**src/rtl/stack_cpu_controller_pkg.sv**
```systemverilog
// Shared types for the stack-machine control unit: opcodes, ALU codes, state encodings, control vector.
package stack_cpu_controller_pkg;

    localparam int unsigned OPC_W   = 3;
    localparam int unsigned ALUOP_W = 2;
    localparam int unsigned STATE_W = 4;

    typedef enum logic [OPC_W-1:0] {
        OP_ADD  = 3'd0,
        OP_SUB  = 3'd1,
        OP_AND  = 3'd2,
        OP_NOT  = 3'd3,
        OP_PUSH = 3'd4,
        OP_POP  = 3'd5,
        OP_JMP  = 3'd6,
        OP_JZ   = 3'd7
    } opc_t;

    typedef enum logic [ALUOP_W-1:0] {
        ALU_ADD = 2'd0,
        ALU_SUB = 2'd1,
        ALU_AND = 2'd2,
        ALU_NOT = 2'd3
    } aluop_t;

    typedef enum logic [STATE_W-1:0] {
        S_IDLE   = 4'd0,
        S_FETCH  = 4'd1,
        S_DECODE = 4'd2,
        S_POP_A  = 4'd3,
        S_POP_B  = 4'd4,
        S_EXEC   = 4'd5,
        S_MEM_RD = 4'd6,
        S_MEM_WR = 4'd7,
        S_PUSH_M = 4'd8,
        S_JZ     = 4'd9
    } state_t;

    typedef struct packed {
        logic [ALUOP_W-1:0] alu_op;
        logic               pc_write;
        logic               pc_write_cond;
        logic               pc_src;
        logic               i_or_d;
        logic               mem_read;
        logic               mem_write;
        logic               ir_write;
        logic               m_to_s;
        logic               ld_a;
        logic               ld_b;
        logic               src_a;
        logic               src_b;
        logic               push;
        logic               pop;
        logic               tos;
        logic               instr_done;
    } ctrl_t;

endpackage

```
**src/rtl/stack_cpu_controller_if.sv**
```systemverilog
// Controller <-> datapath bundle: opcode/mem handshake in, every datapath control line out.
interface stack_cpu_controller_if;
    import stack_cpu_controller_pkg::*;

    logic [OPC_W-1:0]   opcode;
    logic               mem_ready;
    logic [ALUOP_W-1:0] ALUop;
    logic               PCWrite;
    logic               PCWriteCond;
    logic               PCsrc;
    logic               IorD;
    logic               MemRead;
    logic               MemWrite;
    logic               IRWrite;
    logic               MtoS;
    logic               ldA;
    logic               ldB;
    logic               srcA;
    logic               srcB;
    logic               push;
    logic               pop;
    logic               tos;
    logic               instr_done;
    logic [STATE_W-1:0] state_dbg;

    modport master (
        input  opcode, mem_ready,
        output ALUop, PCWrite, PCWriteCond, PCsrc, IorD, MemRead, MemWrite, IRWrite, MtoS,
               ldA, ldB, srcA, srcB, push, pop, tos, instr_done, state_dbg
    );

    modport slave (
        output opcode, mem_ready,
        input  ALUop, PCWrite, PCWriteCond, PCsrc, IorD, MemRead, MemWrite, IRWrite, MtoS,
               ldA, ldB, srcA, srcB, push, pop, tos, instr_done, state_dbg
    );

endinterface

```
**src/rtl/stack_cpu_controller_decode.sv**
```systemverilog
// Combinational control decode: (state, opcode, mem_ready) -> datapath control vector.
module stack_cpu_controller_decode
    import stack_cpu_controller_pkg::*;
(
    input  state_t state,
    input  opc_t   op,
    input  logic   mem_ready,
    output ctrl_t  ctrl
);

    always_comb begin
        ctrl = '0;
        case (state)
            S_FETCH: begin
                ctrl.mem_read = 1'b1;
                // PC <= PC + 1 and IR load only once the instruction word is present
                if (mem_ready) begin
                    ctrl.ir_write = 1'b1;
                    ctrl.src_a    = 1'b1;
                    ctrl.src_b    = 1'b1;
                    ctrl.alu_op   = ALU_ADD;
                    ctrl.pc_write = 1'b1;
                end
            end
            S_DECODE: begin
                ctrl.tos  = 1'b1;
                ctrl.ld_a = 1'b1;
                if (op == OP_JMP) begin
                    ctrl.pc_src     = 1'b1;
                    ctrl.pc_write   = 1'b1;
                    ctrl.instr_done = 1'b1;
                end
            end
            S_POP_A: begin
                ctrl.pop  = 1'b1;
                ctrl.ld_a = 1'b1;
            end
            S_POP_B: begin
                ctrl.pop  = 1'b1;
                ctrl.ld_b = 1'b1;
            end
            S_EXEC: begin
                ctrl.alu_op     = op[ALUOP_W-1:0];
                ctrl.push       = 1'b1;
                ctrl.instr_done = 1'b1;
            end
            S_MEM_RD: begin
                ctrl.i_or_d   = 1'b1;
                ctrl.mem_read = 1'b1;
            end
            S_PUSH_M: begin
                ctrl.m_to_s     = 1'b1;
                ctrl.push       = 1'b1;
                ctrl.instr_done = 1'b1;
            end
            S_MEM_WR: begin
                ctrl.i_or_d     = 1'b1;
                ctrl.mem_write  = 1'b1;
                ctrl.instr_done = mem_ready;
            end
            S_JZ: begin
                ctrl.pc_src        = 1'b1;
                ctrl.pc_write_cond = 1'b1;
                ctrl.instr_done    = 1'b1;
            end
            default: ctrl = '0;
        endcase
    end

endmodule

```
**src/rtl/stack_cpu_controller.sv**
```systemverilog
// Multicycle control FSM for the 8-bit stack machine; one state per cycle, memory waits via mem_ready.
module stack_cpu_controller
    import stack_cpu_controller_pkg::*;
(
    input  logic                   clk,
    input  logic                   rst,
    stack_cpu_controller_if.master bus
);

    state_t state;
    state_t state_nxt;
    opc_t   op_q;
    opc_t   op_eff;
    ctrl_t  ctrl;

    // Opcode is captured in DECODE so later states do not depend on IR stability
    assign op_eff = (state == S_DECODE) ? opc_t'(bus.opcode) : op_q;

    always_ff @(posedge clk or negedge rst) begin
        if (!rst) begin
            state <= S_IDLE;
            op_q  <= OP_ADD;
        end else begin
            state <= state_nxt;
            if (state == S_DECODE) begin
                op_q <= opc_t'(bus.opcode);
            end
        end
    end

    always_comb begin
        state_nxt = S_IDLE;
        case (state)
            S_IDLE:   state_nxt = S_FETCH;
            S_FETCH:  state_nxt = bus.mem_ready ? S_DECODE : S_FETCH;
            S_DECODE: begin
                case (op_eff)
                    OP_PUSH: state_nxt = S_MEM_RD;
                    OP_JMP:  state_nxt = S_FETCH;
                    OP_JZ:   state_nxt = S_JZ;
                    default: state_nxt = S_POP_A;
                endcase
            end
            S_POP_A: begin
                case (op_eff)
                    OP_NOT:  state_nxt = S_EXEC;
                    OP_POP:  state_nxt = S_MEM_WR;
                    default: state_nxt = S_POP_B;
                endcase
            end
            S_POP_B:  state_nxt = S_EXEC;
            S_EXEC:   state_nxt = S_FETCH;
            S_MEM_RD: state_nxt = bus.mem_ready ? S_PUSH_M : S_MEM_RD;
            S_PUSH_M: state_nxt = S_FETCH;
            S_MEM_WR: state_nxt = bus.mem_ready ? S_FETCH : S_MEM_WR;
            S_JZ:     state_nxt = S_FETCH;
            default:  state_nxt = S_IDLE;
        endcase
    end

    stack_cpu_controller_decode u_decode (
        .state     (state),
        .op        (op_eff),
        .mem_ready (bus.mem_ready),
        .ctrl      (ctrl)
    );

    assign bus.ALUop       = ctrl.alu_op;
    assign bus.PCWrite     = ctrl.pc_write;
    assign bus.PCWriteCond = ctrl.pc_write_cond;
    assign bus.PCsrc       = ctrl.pc_src;
    assign bus.IorD        = ctrl.i_or_d;
    assign bus.MemRead     = ctrl.mem_read;
    assign bus.MemWrite    = ctrl.mem_write;
    assign bus.IRWrite     = ctrl.ir_write;
    assign bus.MtoS        = ctrl.m_to_s;
    assign bus.ldA         = ctrl.ld_a;
    assign bus.ldB         = ctrl.ld_b;
    assign bus.srcA        = ctrl.src_a;
    assign bus.srcB        = ctrl.src_b;
    assign bus.push        = ctrl.push;
    assign bus.pop         = ctrl.pop;
    assign bus.tos         = ctrl.tos;
    assign bus.instr_done  = ctrl.instr_done;
    assign bus.state_dbg   = STATE_W'(state);

endmodule

```
**src/flat_wrapper.sv**
```systemverilog
// flat-port wrapper written by rule: the top's interface ports become plain ports
module stack_cpu_controller_flat import stack_cpu_controller_pkg::*;
  (clk, rst, bus_opcode, bus_mem_ready, bus_ALUop, bus_PCWrite, bus_PCWriteCond, bus_PCsrc, bus_IorD, bus_MemRead, bus_MemWrite, bus_IRWrite, bus_MtoS, bus_ldA, bus_ldB, bus_srcA, bus_srcB, bus_push, bus_pop, bus_tos, bus_instr_done, bus_state_dbg);
  stack_cpu_controller_if bus_i ();
  input  logic clk;
  input  logic rst;
  input wire logic [$bits(bus_i.opcode)-1:0] bus_opcode;
  input wire logic [$bits(bus_i.mem_ready)-1:0] bus_mem_ready;
  output wire logic [$bits(bus_i.ALUop)-1:0] bus_ALUop;
  output wire logic [$bits(bus_i.PCWrite)-1:0] bus_PCWrite;
  output wire logic [$bits(bus_i.PCWriteCond)-1:0] bus_PCWriteCond;
  output wire logic [$bits(bus_i.PCsrc)-1:0] bus_PCsrc;
  output wire logic [$bits(bus_i.IorD)-1:0] bus_IorD;
  output wire logic [$bits(bus_i.MemRead)-1:0] bus_MemRead;
  output wire logic [$bits(bus_i.MemWrite)-1:0] bus_MemWrite;
  output wire logic [$bits(bus_i.IRWrite)-1:0] bus_IRWrite;
  output wire logic [$bits(bus_i.MtoS)-1:0] bus_MtoS;
  output wire logic [$bits(bus_i.ldA)-1:0] bus_ldA;
  output wire logic [$bits(bus_i.ldB)-1:0] bus_ldB;
  output wire logic [$bits(bus_i.srcA)-1:0] bus_srcA;
  output wire logic [$bits(bus_i.srcB)-1:0] bus_srcB;
  output wire logic [$bits(bus_i.push)-1:0] bus_push;
  output wire logic [$bits(bus_i.pop)-1:0] bus_pop;
  output wire logic [$bits(bus_i.tos)-1:0] bus_tos;
  output wire logic [$bits(bus_i.instr_done)-1:0] bus_instr_done;
  output wire logic [$bits(bus_i.state_dbg)-1:0] bus_state_dbg;
  assign bus_i.opcode = bus_opcode;
  assign bus_i.mem_ready = bus_mem_ready;
  assign bus_ALUop = bus_i.ALUop;
  assign bus_PCWrite = bus_i.PCWrite;
  assign bus_PCWriteCond = bus_i.PCWriteCond;
  assign bus_PCsrc = bus_i.PCsrc;
  assign bus_IorD = bus_i.IorD;
  assign bus_MemRead = bus_i.MemRead;
  assign bus_MemWrite = bus_i.MemWrite;
  assign bus_IRWrite = bus_i.IRWrite;
  assign bus_MtoS = bus_i.MtoS;
  assign bus_ldA = bus_i.ldA;
  assign bus_ldB = bus_i.ldB;
  assign bus_srcA = bus_i.srcA;
  assign bus_srcB = bus_i.srcB;
  assign bus_push = bus_i.push;
  assign bus_pop = bus_i.pop;
  assign bus_tos = bus_i.tos;
  assign bus_instr_done = bus_i.instr_done;
  assign bus_state_dbg = bus_i.state_dbg;
  stack_cpu_controller u_core (.clk(clk), .rst(rst), .bus(bus_i));
endmodule
```
**config.mk**
```make
export PLATFORM = asap7
export DESIGN_NAME = stack_cpu_controller_flat
export DESIGN_NICKNAME = d
export VERILOG_FILES = /design/src/rtl/stack_cpu_controller_pkg.sv /design/src/rtl/stack_cpu_controller_if.sv /design/src/rtl/stack_cpu_controller_decode.sv /design/src/rtl/stack_cpu_controller.sv /design/src/flat_wrapper.sv
export SDC_FILE = /design/constraint.sdc
export NUM_CORES = 1
export LEC_CHECK = 0
export BUFFER_PORTS_ARGS = -buffer_cell BUFx4_ASAP7_75t_R
export CAP_MARGIN = 20
export CORE_MARGIN = 0.5
export CORE_UTILIZATION = 49
export CORNER = BC
export DETAILED_ROUTE_END_ITERATION = 16
export HOLD_SLACK_MARGIN = 8.0
export PLACE_DENSITY_LB_ADDON = 0.05
export SLEW_MARGIN = 10
export SYNTH_ARGS = -nofsm -noshare
export SYNTH_HDL_FRONTEND = slang
export SYNTH_SLANG_ARGS = --single-unit
```
**constraint.sdc**
```tcl
# times in ps, capacitances in fF
create_clock -name clk -period 216 [get_ports clk]
set_input_delay 43.2 -clock clk [delete_from_list [all_inputs] [get_ports clk]]
set_output_delay 43.2 -clock clk [all_outputs]
set_load 1 [all_outputs]
```
==> impl_results.md, run 1 <==
- Avg Cell Area, Syn: 0.123 um^2
- Clock H-tree levels: 1
- Cell area after synthesis: 9.38 um^2
- Register area share after synthesis: 28.3%
- 1st-iter DRT viols: 21
- Post-synth top flop: DFFASRHQNx1
- Area grow syn2layout: 53.2%
- Post-placement worst setup slack: 15.6 ps
- Clk sink count: 7
- CTS clock-pin slew for the worst setup and hold paths: 11 ps
- Gpl congestion: 0.486
- Cell taking the most area after synthesis: DFFASRHQNx1
- Status: finished, violations left
- Clock skew: 1.61 ps
- M4 routed WL: 18 um
- Flops & latches, synth: 7
- PnR worst setup slack: -2.56 ps
- Storage cell area: 2.65 um^2
- Core Box Area: 18.7 um^2
- Slew Limit Fails: 0
- Vias: 852
- Crit. End Element: output port
- Crit path max-delay family: simple AND/OR/NAND/NOR gates
- Share of cells above drive strength 1: 58.1%
- WL M3: 111 um
- Area contributors post-synth: DFFASRHQNx1, AND3x1, BUFx6f, NOR2x1, OA21x2
- Netlist cell types: 27
- Yosys top cell area share: 28.3%
- Worst-Skew Late Latency: 28 ps
- Actual slew at the worst max-slew pin: 36.9 ps
- Relative slew slack: 88.5%
- Final setup violating endpoints: 5
- Peak Freq: 4580 MHz
- IO buf count: 27
- Total Routing Usage GR: 9.36%
- Drt total wl: 206 um
- Largest net degree at the start of global routing: 12
- DR WL/cell: 1.38 um
- Hold-fix buffers at CTS: 0
- Critical Path AT: 175 ps
- Wl on M2: 69 um
- DR vias/cell: 5.72
- CTS Buf Count: 3
- Crit path kind: reg2out
- Final Cycle Share: 101%
- Worst Setup Start Kind: register
- RSZ-0062 raised after global routing: yes
- Die ar.: 28.9 um^2
- CP max FO: 3
- Detailed Place HPWL: 158 um
- Clk root buf: BUFx2
- Failing checks: negative setup slack
- Post-layout minimum cycle time: 219 ps
- CTS max path bufs: 2
- Maximum VDD drop: 0.00897 V
- Critical Path RT: 173 ps
- CP bufs+invs: 2
- Boundary Pins: 28
- First-pass GRT wire length: 330 um
- Footprint of the multi-input gates: 5.37 um^2
- Fraction of registers with async set/reset: 100%
- Leak: 9.58 nW
- Fill cell count: 106
- Number of global-route vias before repair: 803
- DRC violations left: 0
- Number of diodes: 0
- Grt ovf: 0
- Initial Util: 50.2%
- Synthesis Warnings: 1
- Max capacitance violation total: 0
- Slowest stage delay, CP: 49 ps
- Routed Antenna Nets: 0
- Post-synth top cells: AND3x1, DFFASRHQNx1, INVx1, NOR2x1
- Pre-antenna DRT Iters: 3
- Fin nets: 124
- Cell Pwr Density: 34,100 nW/um^2
- HP Class: in2async
- # rows: 16
- Cells along the critical path: NAND2x2, OR3x2, INVx5, AND4x1, OR2x2, BUFx6f
- Post-Place Cell Area: 13.0 um^2
- Die height: 5.37 um
- Final hold violation count: 0
- Die Wd: 5.37 um
- Slowest cell on crit path: DFFASRHQNx1
- TritonCTS clock tree: built
- Post-Syn Instances: 76
- Final Cell Area: 14.4 um^2
[state kept, by name, indices dropped and copies added, names as in the netlist]
register / cells
u_core.op_q: 3
u_core.bus.state_dbg: 4
[metal layers]
layer	part of all wire, %	track usage, %	vias up
M1	-	-	335
M2	33	19.1	445
M3	54	20.1	58
M4	8.7	3.05	14
M5	3.4	3.16	0
M6	0	0	0
M7	0	0	-
[report_power, final]
group	leakage (nW)	switching, mW	total [mW]	internal [mW]
Sequential	0.809	0.0222	0.0981	0.0759
Combinational	8.59	0.139	0.349	0.210
Clock	0.174	0.0185	0.0429	0.0244
[worst reg2reg max path: cells and delay by family (launching register included)]
kind            cells  stage delay, ps
compound gates      2              33
simple gates        1              31
flops               1              48
buf+inv             2              37
[final timing paths]
check	from	slack, ps	end	cells past startpoint
max	u_core.bus.state_dbg[2]	-3	bus_instr_done	6
min	rst	12	u_core.op_q[2]	1
max reg2reg	u_core.bus.state_dbg[3]	53	u_core.bus.state_dbg[1]	5
min reg2reg	u_core.op_q[0]	55	u_core.op_q[0]	2
max in group asynchronous	rst	191	u_core.op_q[1]	1
min in group clk	bus_opcode[0]	36	u_core.op_q[0]	2
[timing repair]
item | CTS | global route
setup buffers | 6 | 0
gates resized for setup | 14 | 6
setup endpoints to repair | 5 | 8
pin swaps | 9 | 4
hold endpoints to repair | 0 | 0
[cells in the final DEF (no fill, tap or decap), drive strengths merged]
cell type  count
BUF           44
INV           10
DFFASRHQN      7
TIEHI          7
AND3           7
NOR2           5
OA21           4
OR4            4
OR2            4
NAND2          4
AO21           3
OA211          3
AND4           3
AO221          2
XOR2           2
OR3            2
AND5           2
AND2           2
AO32           1
AO22           1
[cell type report]
cell class | count | share of cell area, %
multi-input combinational | 49 | 37.4
sequential | 7 | 18.5
inverter | 10 | 4.06
clock buffer | 4 | 2.03
tie | 7 | 2.13
tap | 32 | 6.50
timing repair buffer | 40 | 29.4
[per-stage QoR]
step	util, %	total power, mW	setup TNS [ps]	hold slack [ps]	std cells
floorplan	-	0.318	0	26.3	82
global route	77.0	0.505	-34.2	11.9	149
CTS	75.9	0.481	-5.85	12.9	149
finish	77.0	0.490	-7.51	12.5	149
global placement	69.5	0.408	0	46.2	139
detailed placement	69.5	0.409	0	46.4	139
[kinds of logic (layout without fill, tap and decap cells)]
family	count (synthesis)	in the layout	share of synthesized area, %
AND/OR/NAND/NOR	33	33	35.1
flip-flops	7	7	28.3
other	1	7	0.467
AO/OA/AOI/OAI	14	14	16.6
buffers and inverters	19	54	16.0
XOR/XNOR	2	2	3.42
Power figures use the tool's default switching activity.
==> inputs of run 2 (changes only) <==
--- a/config.mk
+++ b/config.mk
@@ -7,8 +7,9 @@
 export LEC_CHECK = 0
 export BUFFER_PORTS_ARGS = -buffer_cell BUFx4_ASAP7_75t_R
 export CAP_MARGIN = 20
+export CORE_ASPECT_RATIO = 1.75
 export CORE_MARGIN = 0.5
-export CORE_UTILIZATION = 49
+export CORE_UTILIZATION = 30
 export CORNER = BC
 export DETAILED_ROUTE_END_ITERATION = 16
 export HOLD_SLACK_MARGIN = 8.0
==> impl_results.md, run 2 (synthesis results as in run 1) <==
- Grt ovf: 0 (unchanged)
- Slew Limit Fails: 0 (unchanged)
- Worst Setup Start Kind: register (unchanged)
- Leak: 9.13 nW (was 9.58 nW)
- Max capacitance violation total: 0 (unchanged)
- Number of global-route vias before repair: 835 (was 803)
- Most frequent cells in the layout: BUFx4, BUFx3, DFFASRHQNx1, TIEHIx1 (unchanged)
- Critical Path AT: 176 ps (was 175 ps)
- Commonest non-fill, non-tap cell in the layout: BUFx4 (unchanged)
- CTS max path bufs: 2 (unchanged)
- Routed Antenna Nets: 0 (unchanged)
- Clock skew: 1.27 ps (was 1.61 ps)
- Final setup violating endpoints: 4 (was 5)
- Max reg flops: 4 (unchanged)
- Die ar.: 43.9 um^2 (was 28.9 um^2)
- Critical Path RT: 173 ps (about the same)
- Cell Pwr Density: 32,700 nW/um^2 (was 34,100 nW/um^2)
- Largest net degree at the start of global routing: 12 (unchanged)
- Vias: 854 (was 852)
- WL M3: 125 um (was 111 um)
- Post-layout minimum cycle time: 219 ps (about the same)
- Post-Place Cell Area: 13.6 um^2 (was 13.0 um^2)
- Crit. End Element: output port (unchanged)
- Area grow syn2layout: 56.5% (was 53.2%)
- RSZ-0062 raised after global routing: yes (unchanged)
- Final Cycle Share: 101% (about the same)
- Hold-fix buffers at CTS: 0 (unchanged)
- Fin nets: 122 (was 124)
- Initial Util: 30.9% (was 50.2%)
- Final Cell Area: 14.7 um^2 (was 14.4 um^2)
- DRC violations left: 0 (unchanged)
- Clock H-tree levels: 1 (unchanged)
- Die Wd: 5.23 um (was 5.37 um)
- Setup TNS: -10.1 ps (was -7.51 ps)
- DR vias/cell: 5.05 (was 5.72)
- Boundary Pins: 28 (unchanged)
- Crit path kind: reg2out (unchanged)
- Slowest stage delay, CP: 49 ps (about the same)
- 1st-iter DRT viols: 10 (was 21)
- Cells along the critical path: NAND2x2, OR3x2, INVx5, AND4x1, OR2x2, BUFx6f (unchanged)
- CTS clock-pin slew for the worst setup and hold paths: 11 ps (about the same)
- CTS Buf Count: 3 (unchanged)
- CP max FO: 3 (unchanged)
- Core Box Area: 30.3 um^2 (was 18.7 um^2)
- Maximum VDD drop: 0.00685 V (was 0.00897 V)
- Slowest cell on crit path: DFFASRHQNx1 (unchanged)
- Actual slew at the worst max-slew pin: 38.6 ps (was 36.9 ps)
- Crit path max-delay family: simple AND/OR/NAND/NOR gates (unchanged)
- Number of diodes: 0 (unchanged)
- Failing checks: negative setup slack (unchanged)
- TritonCTS clock tree: built (unchanged)
- Pre-antenna DRT Iters: 2 (was 3)
- Clk sink count: 7 (unchanged)
- Worst-Skew Late Latency: 27 ps (was 28 ps)
- Detailed Place HPWL: 180 um (was 158 um)
- Total Routing Usage GR: 6.78% (was 9.36%)
- First-pass GRT wire length: 368 um (was 330 um)
- PnR worst setup slack: -3.15 ps (was -2.56 ps)
- Die height: 8.39 um (was 5.37 um)
- Share of cells above drive strength 1: 57.4% (was 58.1%)
- Gpl congestion: 0.484 (was 0.486)
- # rows: 27 (was 16)
- Placed cells: 161 (was 139)
- Clk root buf: BUFx2 (unchanged)
- M4 routed WL: 16 um (was 18 um)
- HP Class: in2async (unchanged)
- Final non-filler cell total: 169 (was 149)
- CP bufs+invs: 2 (unchanged)
- Status: finished, violations left (unchanged)
- IO buf count: 27 (unchanged)
- DR WL/cell: 1.31 um (was 1.38 um)
- Relative slew slack: 87.9% (was 88.5%)
- Peak Freq: 4560 MHz (was 4580 MHz)
- Drt total wl: 222 um (was 206 um)
- Final hold violation count: 0 (unchanged)
- Wl on M2: 68 um (was 69 um)
## run 2: report_power, final
group	switching (mW)	leakage, nW	internal (mW)
Combinational	0.134	8.14	0.205
Sequential	0.0222	0.809	0.0760
Clock	0.0176	0.174	0.0244
## run 2: worst register-to-register path, stage by stage, from the launching register on
cell and delay, ps:
DFFASRHQNx1 49, NAND2x2 9, BUFx3 14, BUFx3 14, OR4x1 27, OA211x2 26
OR3x1 20
## run 2: repair_timing
action	CTS	global route
pin swaps	7	3
setup endpoints to repair	6	6
resized for setup	13	2
setup buffers	4	0
## run 2: area by class of cell
type / count / area (um^2)
tie cells: 7 / 0.306
repair buffers: 38 / 4.01
multi-input cells: 49 / 5.26
clock buffers: 4 / 0.292
inverters: 10 / 0.569
well taps: 54 / 1.57
fillers: 174 / 15.6
flip-flops and latches: 7 / 2.65
## run 2: per-stage QoR
stage / hold WS [ps] / worst slack (ps) / power [mW] / utilization [%]
floorplan: 26.3 / 18.6 / 0.318 / -
global placement: 46.5 / 18.1 / 0.414 / 44.9
detailed placement: 47.1 / 16.6 / 0.413 / 44.9
CTS: 13.4 / -2.59 / 0.480 / 48.2
global route: 11.8 / -8.04 / 0.498 / 48.4
finish: 13.3 / -3.15 / 0.480 / 48.4
## run 2: worst paths after layout
check,from,end,cells past startpoint,slack [ps]
setup / recovery,u_core.bus.state_dbg[2],bus_PCsrc,6,-3
hold / removal,rst,u_core.bus.state_dbg[0],1,13
setup reg to reg,u_core.bus.state_dbg[2],u_core.bus.state_dbg[0],6,53
hold reg to reg,u_core.op_q[0],u_core.op_q[0],2,55
max in group asynchronous,rst,u_core.op_q[2],1,191
min in group clk,bus_opcode[0],u_core.op_q[0],2,37
## run 2: metal layers
metal,GRT usage (%),up-vias,share of wire [%]
M1,-,331,-
M2,11.6,454,31
M3,15.8,53,56
M4,1.94,16,7.2
M5,3.19,0,5.0
M6,0,0,0
M7,0,-,0
==> inputs of run 3 (changes only) <==
--- a/config.mk
+++ b/config.mk
@@ -9,11 +9,13 @@
 export CAP_MARGIN = 20
 export CORE_ASPECT_RATIO = 1.75
 export CORE_MARGIN = 0.5
-export CORE_UTILIZATION = 30
+export CORE_UTILIZATION = 25
 export CORNER = BC
+export CTS_CLUSTER_SIZE = 14
 export DETAILED_ROUTE_END_ITERATION = 16
 export HOLD_SLACK_MARGIN = 8.0
 export PLACE_DENSITY_LB_ADDON = 0.05
+export RECOVER_POWER = 25
 export SLEW_MARGIN = 10
 export SYNTH_ARGS = -nofsm -noshare
 export SYNTH_HDL_FRONTEND = slang
==> impl_results.md, run 3 (synthesis results as in run 1) <==
- DR WL/cell: 1.30 um (was 1.31 um)
- CTS clock-pin slew for the worst setup and hold paths: 11 ps (about the same)
- Final Cycle Share: 101% (about the same)
- Share of cells above drive strength 1: 60.8% (was 57.4%)
- Total Routing Usage GR: 6.10% (was 6.78%)
- Status: finished, violations left (unchanged)
- Worst Setup Start Kind: register (unchanged)
- Cell Pwr Density: 32,600 nW/um^2 (was 32,700 nW/um^2)
- Storage cell area: 2.65 um^2 (unchanged)
- Pre-antenna DRT Iters: 2 (unchanged)
- Routed Antenna Nets: 0 (unchanged)
- Die Wd: 5.63 um (was 5.23 um)
- TritonCTS clock tree: built (unchanged)
- Leak: 10.0 nW (was 9.13 nW)
- CP max FO: 3 (unchanged)
- Detailed Place HPWL: 192 um (was 180 um)
- Core Box Area: 35.5 um^2 (was 30.3 um^2)
- RSZ-0062 raised after global routing: yes (unchanged)
- Post-placement worst setup slack: 15.6 ps (was 16.6 ps)
- Fin nets: 127 (was 122)
- Fill cell count: 208 (was 174)
- Clock H-tree levels: 1 (unchanged)
- P_int: 0.323 mW (was 0.306 mW)
- WL M3: 129 um (was 125 um)
- Final non-filler cell total: 178 (was 169)
- Share of total power in the clock network: 8.3% (was 8.7%)
- Uppermost layer routed: M5 (unchanged)
- HP Class: in2async (unchanged)
- Gpl congestion: 0.508 (was 0.484)
- Final core occ: 43.7% (was 48.4%)
- R2r worst-path depth: 6 (unchanged)
- Die ar.: 51.2 um^2 (was 43.9 um^2)
- Clk root buf: BUFx2 (unchanged)
- Final Cell Area: 15.5 um^2 (was 14.7 um^2)
- Number of global-route vias before repair: 795 (was 835)
- Vias: 832 (was 854)
- Drt total wl: 232 um (was 222 um)
- Post-Place Cell Area: 13.8 um^2 (was 13.6 um^2)
- Final hold violation count: 0 (unchanged)
- Combinational share of power: 72.5% (was 70.8%)
- Wl on M2: 74 um (was 68 um)
- Peak Freq: 4570 MHz (was 4560 MHz)
- Largest net degree at the start of global routing: 13 (was 12)
- Crit. End Element: output port (unchanged)
- Post-layout minimum cycle time: 219 ps (about the same)
- Initial Util: 26.4% (was 30.9%)
- Crit path max-delay family: simple AND/OR/NAND/NOR gates (unchanged)
- PnR worst setup slack: -2.79 ps (was -3.15 ps)
- Clock skew: 1.17 ps (was 1.27 ps)
- Final setup violating endpoints: 3 (was 4)
- Relative slew slack: 88.8% (was 87.9%)
- Grt ovf: 0 (unchanged)
- CTS max path bufs: 2 (unchanged)
- Number of diodes: 0 (unchanged)
- Area grow syn2layout: 65.6% (was 56.5%)
- CTS Buf Count: 3 (unchanged)
- Setup TNS: -8.18 ps (was -10.1 ps)
- Clk sink count: 7 (unchanged)
- M4 routed WL: 14 um (was 16 um)
- Sw frac: 36.3% (about the same)
- # rows: 29 (was 27)
- Switch Pwr: 0.184 mW (was 0.174 mW)
- Boundary Pins: 28 (unchanged)
- Overall power: 0.507 mW (was 0.480 mW)
- CP bufs+invs: 2 (unchanged)
- Actual slew at the worst max-slew pin: 35.7 ps (was 38.6 ps)
- Die height: 9.10 um (was 8.39 um)
- Max reg flops: 4 (unchanged)
- DR vias/cell: 4.67 (was 5.05)
- Placed cells: 165 (was 161)
- Commonest non-fill, non-tap cell in the layout: BUFx4 (unchanged)
- Critical Path RT: 173 ps (about the same)
- Slew Limit Fails: 0 (unchanged)
- DRC violations left: 0 (unchanged)
- Worst-Skew Late Latency: 27 ps (about the same)
- Slowest stage delay, CP: 49 ps (about the same)
- Max capacitance violation total: 0 (unchanged)
- 1st-iter DRT viols: 16 (was 10)
- Footprint of the multi-input gates: 5.42 um^2 (was 5.26 um^2)
- Critical Path AT: 176 ps (about the same)
- Slowest cell on crit path: DFFASRHQNx1 (unchanged)
- Crit. path cell count: 6 (unchanged)
- WHS: 13.5 ps (was 13.3 ps)
- Maximum VDD drop: 0.00838 V (was 0.00685 V)
- Crit path kind: reg2out (unchanged)
- First-pass GRT wire length: 363 um (was 368 um)
- Failing checks: negative setup slack (unchanged)
- Cells along the critical path: NAND2x2, OR3x2, INVx5, AND4x1, OR2x2, BUFx6f (unchanged)
- Most frequent cells in the layout: BUFx4, BUFx3, BUFx6f, DFFASRHQNx1, TIEHIx1 (was BUFx4, BUFx3, DFFASRHQNx1, TIEHIx1)
- IO buf count: 27 (unchanged)
- Flop pwr share: 19.2% (was 20.5%)
run 3: cell count changes in the layout (fill, tap and decap cells not counted):
cell    delta
INVx1      -1
BUFx4f     +3
AND3x2     -1
BUFx4      -3
AND3x4     +1
INVx4      +1
NOR2x1     -1
BUFx3      +4
BUFx6f     +1
NOR2x2     +1
run 3: final cells by class:
type	instances	area share [%]
Tap cell	58	10.9
Sequential cell	7	17.1
Clock buffer	4	1.88
Inverter	10	3.94
Multi-Input combinational cell	49	34.9
Tie cell	7	1.97
Timing Repair Buffer	43	29.3
run 3: final timing paths:
check                                           to  slack, ps                     from
setup / recovery                       bus_PCWrite         -3  u_core.bus.state_dbg[2]
max in group asynchronous  u_core.bus.state_dbg[2]        191                      rst
min in group clk                    u_core.op_q[0]         38            bus_opcode[0]
setup reg to reg           u_core.bus.state_dbg[0]         46  u_core.bus.state_dbg[3]
hold / removal                      u_core.op_q[1]         14                      rst
hold reg to reg                     u_core.op_q[0]         55           u_core.op_q[0]
run 3: repair_timing:
action	4_1_cts	5_1_grt
setup buffers	7	3
hold buffers	0	0
setup endpoints to repair	7	8
pin swaps	10	5
gates cloned	0	0
resized for setup	17	6
run 3: metal layers:
layer	global-route usage, %	vias to the layer above
M1	-	341
M2	10.9	434
M3	13.8	41
M4	1.16	16
M5	3.27	0
M6	0	0
M7	0	-
run 3: worst register-to-register path, stage by stage (launching register included):
cell         delay (ps)
DFFASRHQNx1          49
BUFx3                22
INVx3                 8
BUFx3                14
OR4x1                24
OA211x2              27
OR3x1                21
run 3: power groups by stage:
stage | registers (mW) | logic [mW] | clock network (mW)
floorplan | 0.0942 | 0.224 | 0
global placement | 0.0989 | 0.320 | 0
detailed placement | 0.0984 | 0.318 | 0
CTS | 0.0976 | 0.354 | 0.0425
global route | 0.0987 | 0.382 | 0.0446
finish | 0.0974 | 0.367 | 0.0418
